$ cat config.mk
export PLATFORM = asap7
export DESIGN_NAME = reg_writeback_flat
export DESIGN_NICKNAME = d
export VERILOG_FILES = /design/src/rtl/wb_pkg.sv /design/src/rtl/wb_if.sv /design/src/rtl/wb_fifo.sv /design/src/rtl/reg_writeback.sv /design/src/flat_wrapper.sv
export SDC_FILE = /design/constraint.sdc
export NUM_CORES = 1
export LEC_CHECK = 0
export ABC_AREA = 1
export BUFFER_PORTS_ARGS = -buffer_cell BUFx3_ASAP7_75t_R
export CORE_AREA = 1 1 13.3 13.5
export CORNER = WC
export DETAILED_ROUTE_END_ITERATION = 8
export DIE_AREA = 0 0 14.3 14.5
export PLACE_DENSITY_LB_ADDON = 0.12
export SLEW_MARGIN = 40
export SYNTH_ARGS = -nofsm -noshare
export SYNTH_HDL_FRONTEND = slang
export SYNTH_SLANG_ARGS = --single-unit
$ cat constraint.sdc
# times in ps, capacitances in fF
create_clock -name clk -period 437 [get_ports clk]
set_input_delay 21.85 -clock clk [delete_from_list [all_inputs] [get_ports clk]]
set_output_delay 21.85 -clock clk [all_outputs]
set_load 3 [all_outputs]
$ cat src/rtl/wb_pkg.sv
// Shared types for the register writeback stage.
// Register address/data widths, FIFO entry and arbiter states.
package wb_pkg;

  localparam int REG_AW = 5;
  localparam int XLEN   = 32;

  typedef struct packed {
    logic [REG_AW-1:0] rd;
    logic [XLEN-1:0]   data;
  } wb_entry_t;

  typedef enum logic [0:0] {
    ALU_PRI = 1'b0,
    DRAIN   = 1'b1
  } arb_state_e;

  function automatic logic [XLEN-1:0] rd_bit(
    input logic [REG_AW-1:0] rd
  );
    logic [XLEN-1:0] m;
    m = '0;
    if (rd != '0) m[rd] = 1'b1;
    return m;
  endfunction

endpackage

$ cat src/rtl/wb_if.sv
// Writeback bundle: ALU result, load handshake, register-file port.
// The stage itself uses the slave modport.
interface wb_if;
  import wb_pkg::*;

  logic              alu_valid;
  logic [REG_AW-1:0] alu_rd;
  logic [XLEN-1:0]   alu_data;
  logic              alu_stall;

  logic              ld_valid;
  logic              ld_ready;
  logic [REG_AW-1:0] ld_rd;
  logic [XLEN-1:0]   ld_data;

  logic              RegWrite;
  logic [REG_AW-1:0] WriteAddr;
  logic [XLEN-1:0]   WriteData;

  modport master (
    output alu_valid, alu_rd, alu_data,
    output ld_valid, ld_rd, ld_data,
    input  alu_stall, ld_ready,
    input  RegWrite, WriteAddr, WriteData
  );

  modport slave (
    input  alu_valid, alu_rd, alu_data,
    input  ld_valid, ld_rd, ld_data,
    output alu_stall, ld_ready,
    output RegWrite, WriteAddr, WriteData
  );

endinterface

$ cat src/rtl/wb_fifo.sv
// Synchronous FIFO of writeback entries (load/mul results).
// WB_PENDING_EN adds rd_mask: destinations of all held entries.
module wb_fifo
  import wb_pkg::*;
#(
  parameter int DEPTH = 2
) (
  input  logic      clk,
  input  logic      rst_n,
  input  logic      push,
  input  logic      pop,
  input  wb_entry_t din,
  output wb_entry_t head,
  output logic      full,
  output logic      empty
`ifdef WB_PENDING_EN
  ,
  output logic [XLEN-1:0] rd_mask
`endif
);

  localparam int AW = $clog2(DEPTH);

  wb_entry_t    mem [DEPTH];
  logic [AW:0]  wp;
  logic [AW:0]  rp;
  logic         do_push;
  logic         do_pop;

  assign empty = (wp == rp);
  assign full  = (wp[AW] != rp[AW]) &&
                 (wp[AW-1:0] == rp[AW-1:0]);

  assign do_push = push && !full;
  assign do_pop  = pop && !empty;

  assign head = mem[rp[AW-1:0]];

  always_ff @(posedge clk or negedge rst_n) begin
    if (!rst_n) begin
      wp <= '0;
      rp <= '0;
    end else begin
      if (do_push) wp <= wp + (AW+1)'(1);
      if (do_pop)  rp <= rp + (AW+1)'(1);
    end
  end

  always_ff @(posedge clk) begin
    if (do_push) mem[wp[AW-1:0]] <= din;
  end

`ifdef WB_PENDING_EN
  logic [AW:0] cnt;
  logic [AW:0] idx;

  assign cnt = wp - rp;

  always_comb begin
    rd_mask = '0;
    idx     = '0;
    for (int i = 0; i < DEPTH; i++) begin
      idx = rp + (AW+1)'(i);
      if ((AW+1)'(i) < cnt)
        rd_mask = rd_mask |
                  rd_bit(mem[idx[AW-1:0]].rd);
    end
  end
`endif

endmodule

$ cat src/rtl/reg_writeback.sv
// Writeback arbiter: ALU results vs. buffered load results.
// Optional WB_PENDING_EN exposes pend_mask of in-flight writes.
module reg_writeback
  import wb_pkg::*;
#(
  parameter int STARVE_LIMIT = 4,
  parameter int FIFO_DEPTH   = 2
) (
  input  logic            clk,
  input  logic            rst_n,
  wb_if.slave             wb
`ifdef WB_PENDING_EN
  ,
  output logic [XLEN-1:0] pend_mask
`endif
);

  localparam int CW = $clog2(STARVE_LIMIT + 1);

  arb_state_e        state;
  arb_state_e        state_d;
  logic [CW-1:0]     cnt;
  logic [CW-1:0]     cnt_d;

  wb_entry_t         ld_in;
  wb_entry_t         head;
  wb_entry_t         win;
  logic              full;
  logic              empty;
  logic              drain;
  logic              alu_win;
  logic              fifo_win;
  logic              any_win;

  logic              wr_en;
  logic [REG_AW-1:0] wr_addr;
  logic [XLEN-1:0]   wr_data;

  assign ld_in.rd   = wb.ld_rd;
  assign ld_in.data = wb.ld_data;

`ifdef WB_PENDING_EN
  logic [XLEN-1:0] fifo_mask;
`endif

  wb_fifo #(
    .DEPTH (FIFO_DEPTH)
  ) u_fifo (
    .clk   (clk),
    .rst_n (rst_n),
    .push  (wb.ld_valid),
    .pop   (fifo_win),
    .din   (ld_in),
    .head  (head),
    .full  (full),
    .empty (empty)
`ifdef WB_PENDING_EN
    ,
    .rd_mask (fifo_mask)
`endif
  );

  assign drain    = (state == DRAIN);
  assign alu_win  = !drain && wb.alu_valid;
  assign fifo_win = !empty &&
                    (drain || !wb.alu_valid);
  assign any_win  = alu_win || fifo_win;

  // ld_ready depends only on FIFO pointers
  assign wb.ld_ready  = !full;
  assign wb.alu_stall = drain && wb.alu_valid;

  always_comb begin
    win = head;
    if (alu_win) begin
      win.rd   = wb.alu_rd;
      win.data = wb.alu_data;
    end
  end

  // Starvation counts ALU wins over a waiting load
  always_comb begin
    cnt_d   = cnt;
    state_d = state;
    unique case (state)
      DRAIN: begin
        cnt_d   = '0;
        state_d = ALU_PRI;
      end
      default: begin
        if (empty || fifo_win) begin
          cnt_d = '0;
        end else if (alu_win) begin
          cnt_d = cnt + CW'(1);
          if (cnt_d == CW'(STARVE_LIMIT))
            state_d = DRAIN;
        end
      end
    endcase
  end

  always_ff @(posedge clk or negedge rst_n) begin
    if (!rst_n) begin
      state <= ALU_PRI;
      cnt   <= '0;
    end else begin
      state <= state_d;
      cnt   <= cnt_d;
    end
  end

  always_ff @(posedge clk or negedge rst_n) begin
    if (!rst_n) begin
      wr_en   <= 1'b0;
      wr_addr <= '0;
      wr_data <= '0;
    end else begin
      wr_en <= any_win && (win.rd != '0);
      if (any_win) begin
        wr_addr <= win.rd;
        wr_data <= win.data;
      end
    end
  end

  assign wb.RegWrite  = wr_en;
  assign wb.WriteAddr = wr_addr;
  assign wb.WriteData = wr_data;

`ifdef WB_PENDING_EN
  assign pend_mask = fifo_mask |
                     (wr_en ? rd_bit(wr_addr) : '0);
`endif

endmodule

$ cat src/flat_wrapper.sv
// flat-port wrapper written by rule: the top's interface ports become plain ports
module reg_writeback_flat import wb_pkg::*;
#(
  parameter int STARVE_LIMIT = 4,
  parameter int FIFO_DEPTH   = 2
)
  (clk, rst_n, wb_alu_valid, wb_alu_rd, wb_alu_data, wb_ld_valid, wb_ld_rd, wb_ld_data, wb_alu_stall, wb_ld_ready, wb_RegWrite, wb_WriteAddr, wb_WriteData);
  wb_if wb_i ();
  input  logic clk;
  input  logic rst_n;
  input wire logic [$bits(wb_i.alu_valid)-1:0] wb_alu_valid;
  input wire logic [$bits(wb_i.alu_rd)-1:0] wb_alu_rd;
  input wire logic [$bits(wb_i.alu_data)-1:0] wb_alu_data;
  input wire logic [$bits(wb_i.ld_valid)-1:0] wb_ld_valid;
  input wire logic [$bits(wb_i.ld_rd)-1:0] wb_ld_rd;
  input wire logic [$bits(wb_i.ld_data)-1:0] wb_ld_data;
  output wire logic [$bits(wb_i.alu_stall)-1:0] wb_alu_stall;
  output wire logic [$bits(wb_i.ld_ready)-1:0] wb_ld_ready;
  output wire logic [$bits(wb_i.RegWrite)-1:0] wb_RegWrite;
  output wire logic [$bits(wb_i.WriteAddr)-1:0] wb_WriteAddr;
  output wire logic [$bits(wb_i.WriteData)-1:0] wb_WriteData;
  assign wb_i.alu_valid = wb_alu_valid;
  assign wb_i.alu_rd = wb_alu_rd;
  assign wb_i.alu_data = wb_alu_data;
  assign wb_i.ld_valid = wb_ld_valid;
  assign wb_i.ld_rd = wb_ld_rd;
  assign wb_i.ld_data = wb_ld_data;
  assign wb_alu_stall = wb_i.alu_stall;
  assign wb_ld_ready = wb_i.ld_ready;
  assign wb_RegWrite = wb_i.RegWrite;
  assign wb_WriteAddr = wb_i.WriteAddr;
  assign wb_WriteData = wb_i.WriteData;
  reg_writeback #(.STARVE_LIMIT(STARVE_LIMIT), .FIFO_DEPTH(FIFO_DEPTH)) u_core (.clk(clk), .rst_n(rst_n), .wb(wb_i));
endmodule
==> results of run 1 <==
flip-flops by register name, summed over array words and instances, names as in the netlist:
| signal | flops |
|---|---|
| u_core.u_fifo.wp | 2 |
| u_core.drain | 1 |
| u_core.u_fifo.mem | 74 |
| u_core.wb.WriteAddr | 5 |
| u_core.wb.RegWrite | 1 |
| u_core.u_fifo.rp | 2 |
| u_core.cnt | 3 |
| u_core.wb.WriteData | 32 |
power groups by stage:
stage          clock network (uW)  registers (uW)  logic (uW)
2_1_floorplan                   0             552         550
3_3_place_gp                    0             559         635
6_report                      289             554         692
4_1_cts                       291             554         686
3_5_place_dp                    0             562         646
5_1_grt                       300             562         731
cells in the mapped netlist (all sizes together):
cell type | number | share of area, %
OR2 | 5 | 0.52
AO21 | 69 | 7.2
AOI21 | 113 | 16
OA21 | 3 | 0.36
AND2 | 36 | 3.7
TIEHI | 1 | 0.052
AND3 | 1 | 0.10
INV | 44 | 2.3
NOR2 | 161 | 17
BUF | 39 | 4.8
XNOR2 | 1 | 0.19
NAND2 | 7 | 0.80
NOR3 | 1 | 0.19
DFFHQN | 74 | 26
DFFASRHQN | 46 | 21
XOR2 | 6 | 1.1
routing by layer:
layer  up-vias  GRT usage, %  part of all wire, %
M1        2649             -                    -
M2        3390          21.4                   35
M3         282          22.1                   53
M4          79          3.09                  8.1
M5           0          3.47                  3.7
M6           0             0                    0
M7           -             0                    0
repair_timing:
item,CTS,global route
hold buffers,177,40
setup buffers,0,1
endpoints found under the hold margin,159,22
endpoints found under the setup margin,0,15
logic make-up after synthesis:
logic type	synth area share [%]
buffers and inverters	7.06
AO/OA/AOI/OAI	23.2
AND/OR/NAND/NOR	22.1
flip-flops	46.3
XOR/XNOR	1.33
other	0.0519
final cells by class:
cell class                 count  area share [%]
timing repair buffer         355            24.0
clock buffer                  29            4.38
tap                           92            2.26
multi-input combinational    403            33.0
clock inverter                 3           0.184
tie                           46            1.69
inverter                      44            1.63
sequential                   120            32.8
cells in the final DEF (no fill, tap or decap), types with 3 or more instances in the layout:
cell           n
DFFASRHQNx1   46
AND2x2        36
BUFx10        23
DFFHQNx1      74
INVx3          3
OA21x2         3
BUFx4f         4
XOR2x2         6
OR2x2          5
BUFx3        119
TIEHIx1       46
NOR2x1       161
BUFx6f         9
AOI21x1      113
BUFx2        225
INVx1         43
NAND2x1        6
BUFx4          3
AO21x1        69
critical path: stages, from the launching register on:
cell and delay [ps]:
DFFASRHQNx1 103, XOR2x2 71, AOI21x1 31, NAND2x1 40
BUFx4 82, NOR2x1 37, AOI21x1 25
path summary, 6_finish.rpt:
| check | from | endpoint | depth (start not counted) |
|---|---|---|---|
| min reg2reg | u_core.u_fifo.mem[0][4]$_DFFE_PP_ | u_core.u_fifo.mem[0][4]$_DFFE_PP_ | 1 |
| min in group asynchronous | rst_n | u_core.wb.WriteAddr[0]$_DFFE_PN0P_ | 5 |
| max reg2reg | u_core.u_fifo.rp[1]$_DFFE_PN0P_ | u_core.u_fifo.mem[1][4]$_DFFE_PP_ | 6 |
| min | wb_alu_data[28] | u_core.wb.WriteData[28]$_DFFE_PN0P_ | 6 |
| max | u_core.u_fifo.rp[1]$_DFFE_PN0P_ | u_core.u_fifo.mem[1][4]$_DFFE_PP_ | 6 |
| max in group asynchronous | rst_n | u_core.wb.WriteData[6]$_DFFE_PN0P_ | 5 |
per-stage QoR:
| stage | area, sq um | setup WS (ps) | total power (uW) | hold WS, ps |
|---|---|---|---|---|
| floorplan | 86.2 | 58.7 | 1100 | -6.40 |
| global placement | 97.3 | 31.3 | 1190 | 58.3 |
| detailed placement | 97.3 | 21.0 | 1210 | 59.2 |
| CTS | 116 | 5.99 | 1530 | -50.7 |
| global route | 119 | 1.39 | 1590 | 0.419 |
| finish | 119 | 12.9 | 1540 | 3.52 |
==> metrics.cfg, run 1 <==
[status]
outcome = finished clean

[clock_network]
cts_tree = done
cts_max_level = 4
clock_latency_ps = 121
clock-sinks = 120
cts_root_buf = BUFx4
path_clk_slew_ps = 20
cts_buffers = 17
cts_buffer_depth = 2

[die]
chipWidth_um = 14.3
fp-row-count = 46
io_pins = 118
die_h_um = 14.5
fp.dieArea_sq_um = 207
initial_core_util_pct = 55.3
core_area_sq_um = 152

[pwr]
clkPwrFrac_pct = 18.8
p_seq_share_pct = 36.1
p_int_uw = 985
combinationalPowerShare_pct = 45.1
p_sw_share_pct = 35.7
power.leakage_uw = 1.35
peakVddDrop_mv = 3.98
powerDensity_nw_per_um2 = 12900
power.net_switching_uw = 548

[worst_setup_path]
crit_type = reg -> reg
endpoint_kind = flop
start_kind = flop
rrSetupSlack_ps = 13
critPathMaxFanout = 20
worstPathRequired_ps = 530
arrival_ps = 518

[finish]
syn2layout_area_growth_pct = 41.1
final_core_util_pct = 78.1
drive_gt1_share_pct = 44.0
fillerInstances = 693
fin_nets = 1065
multi_input_comb_area_sq_um = 39.2
insertedDiodeCount = 0
regArea_sq_um = 39.0
fin_cells = 1092

[sta]
setup_violations = 0
fin_setup_tns_ps = 0
min_period_over_period_pct = 97.1
report.final.hold_viol_count = 0
timing.fmax_mhz = 2360
rsz0062_at_grt = no
fin_skew_ps = 7.37
relSlewSlack_pct = 58.6
slew_violations = 0
period_minus_slack_ps = 424
worst_pin_slew_ps = 133

[drt]
dr.first_iter.drc_count = 62
viasPerCell = 5.86
first_pass_iters = 3
post_drt_wl_per_cell_um = 1.55
vias = 6400
wl_m2_um = 600
wl_m4_um = 137
drtAntennaViolNets = 0
drc_errors = 0
wirelength_mm = 1.70
routed-wl-m3_um = 896

[place]
place_congestion = 0.546
dpl.hpwl_mm = 1.12
dp.cells = 842
port_buffers = 117

[logic_synthesis]
synth_cells = 607
ys_ff_latch = 120
avgSynthCellArea_sq_um = 0.139
ys.warnings.count = 1
ys_seq_area_share_pct = 46.3
syn-cell-area_sq_um = 84.2
ys_types = 21

[global_routing]
grtUsageTotal_pct = 10.3
grt_max_degree = 47
grt_pass1_vias = 6356
grt_pass1_wl_mm = 2.82
globalRoute.totalOverflow = 0

[hold_path]
worstHoldPathType = in -> reg

[flow_run]
drv_cap = 0

Power figures use the tool's default switching activity.
==> run 2: changes to the inputs <==
Settings changed: CELL_PAD_IN_SITES_DETAIL_PLACEMENT set to 1, CELL_PAD_IN_SITES_GLOBAL_PLACEMENT set to 1, CORE_AREA 1 1 13.3 13.5 to 1 1 14.8 15, DIE_AREA 0 0 14.3 14.5 to 0 0 15.8 16.
==> run 2 against run 1 <==
Via count is 1.4% higher; setup slack worse by 2.0 ps; die area is 22% higher; fmax is 0.47% lower; non-clock buffer count is 3 higher; cell count is 1.1% higher; clock skew is 0.94 ps higher; sequential cell count stayed put; largest cell class unchanged.
==> metrics.cfg, run 2 (same netlist as run 1, synthesis figures left out) <==
[global_routing]
grt_max_degree = 47
grt_pass1_vias = 6668
globalRoute.totalOverflow = 0
grtUsageTotal_pct = 9.52
grt_pass1_wl_mm = 3.12

[drt]
wirelength_mm = 1.96
dr.first_iter.drc_count = 103
wl_m2_um = 718
post_drt_wl_per_cell_um = 1.78
top_layer = M5
vias = 6487
routed-wl-m3_mm = 1.04
first_pass_iters = 3
drtAntennaViolNets = 0
viasPerCell = 5.88
drc_errors = 0
wl_m4_um = 122

[worst_setup_path]
crit_type = reg -> reg
critPathMaxFanout = 40
rrSetupSlack_ps = 11
start_kind = flop
worstPathRequired_ps = 533
r2r_start = u_core.u_fifo.wp[0]$_DFFE_PN0P_
rr_worst_depth = 7
endpoint_kind = flop
arrival_ps = 522
timing.rr.end = u_core.u_fifo.mem[0][11]$_DFFE_PP_

[sta]
fin_setup_tns_ps = 0
worst_pin_slew_ps = 122
timing.fmax_mhz = 2350
period_minus_slack_ps = 426
report.final.hold_viol_count = 0
fin_skew_ps = 8.31
relSlewSlack_pct = 61.8
setup_violations = 0
min_period_over_period_pct = 97.5
slew_violations = 0

[finish]
drive_gt1_share_pct = 44.1
final_common_cell = BUFx2
fillerInstances = 1462
multi_input_comb_area_sq_um = 39.2
syn2layout_area_growth_pct = 42.1
final_cell_mix = BUFx2, NOR2x1, BUFx3
fin_nets = 1068
insertedDiodeCount = 0
regArea_sq_um = 39.0
largest_reg_flops = 74

[pwr]
combinationalPowerShare_pct = 45.0
p_int_uw = 1000
power.leakage_uw = 1.36
clkPwrFrac_pct = 19.5
power.net_switching_uw = 555
finalPower_uw = 1560
p_seq_share_pct = 35.5
powerDensity_nw_per_um2 = 13000
p_sw_share_pct = 35.6
peakVddDrop_mv = 3.90

[hold_path]
worstHoldPathType = in -> reg
min_to = u_core.wb.WriteData[27]$_DFFE_PN0P_
hp-start = wb_alu_data[27]
hold_depth = 6

[place]
place_congestion = 0.522
port_buffers = 117
dpl.hpwl_mm = 1.19

[clock_network]
cts_buffers = 17
cts_max_level = 4
clock_latency_ps = 122
cts_buffer_depth = 2
clock-sinks = 120
path_clk_slew_ps = 21
cts_tree = done
cts_root_buf = BUFx4

[die]
initial_core_util_pct = 44.4
io_pins = 118
chipWidth_um = 15.8
die_h_um = 16
fp-row-count = 51
core_area_sq_um = 190
fp.dieArea_sq_um = 253

[status]
outcome = finished clean

[flow_run]
drv_cap = 0

==> run 2: power by group through the flow <==
stage	Sequential [uW]	Clock [uW]	Combinational, uW
5_1_grt	560	315	741
3_5_place_dp	561	0	651
4_1_cts	553	306	691
2_1_floorplan	552	0	550
6_report	553	303	702
3_3_place_gp	559	0	639
==> run 2: routing by layer <==
| metal | vias up | track usage (%) |
|---|---|---|
| M7 | - | 0 |
| M6 | 0 | 0 |
| M5 | 0 | 3.47 |
| M4 | 75 | 2.73 |
| M3 | 252 | 20.8 |
| M2 | 3506 | 19.1 |
| M1 | 2654 | - |
==> run 2: worst max-delay path by stage <==
stage                                     from                                   to  slack (ps)  depth (start not counted)
2_1_floorplan  u_core.u_fifo.wp[0]$_DFFE_PN0P_   u_core.wb.WriteData[0]$_DFFE_PN0P_          59                          7
3_3_place_gp   u_core.u_fifo.rp[0]$_DFFE_PN0P_  u_core.wb.WriteData[25]$_DFFE_PN0P_          12                          6
3_5_place_dp   u_core.u_fifo.rp[0]$_DFFE_PN0P_  u_core.wb.WriteData[25]$_DFFE_PN0P_           5                          6
4_1_cts        u_core.u_fifo.rp[1]$_DFFE_PN0P_   u_core.u_fifo.mem[0][24]$_DFFE_PP_           6                          7
5_1_grt        u_core.u_fifo.rp[1]$_DFFE_PN0P_    u_core.u_fifo.mem[1][2]$_DFFE_PP_          -4                          6
6_report       u_core.u_fifo.wp[0]$_DFFE_PN0P_   u_core.u_fifo.mem[0][11]$_DFFE_PP_          11                          7
==> run 2: worst max-delay path, cell delays in order (launching register included) <==
cell and delay (ps):
DFFASRHQNx1 114, XNOR2x2 58, AOI21x1 26, NAND2x1 35, BUFx10 63, NOR2x1 31, BUFx2 36, AOI21x1 18
==> run 2: cell type report <==
class	count	share of cell area, %
multi-input combinational	403	32.8
sequential	120	32.6
timing repair buffer	358	24.1
clock buffer	28	4.56
tap	102	2.49
tie	46	1.68
inverter	44	1.62
clock inverter	3	0.183
==> run 2: metrics by stage <==
stage,setup slack (ps),cells,area (sq um),hold WS (ps),utilization (%)
2_1_floorplan,58.7,652,86.2,-6.40,-
5_1_grt,-3.81,1104,120,0.360,63.1
4_1_cts,6.06,1059,116,-52.3,61.2
3_5_place_dp,4.87,850,97.3,59.3,51.3
6_report,10.9,1104,120,3.44,63.1
3_3_place_gp,12.1,850,97.3,58.4,51.3
==> run 2: repair_timing <==
item,4_1_cts,5_1_grt
hold endpoints to repair,159,22
setup endpoints to repair,2,34
gates cloned,0,0
hold buffers,178,45
setup buffers,0,0
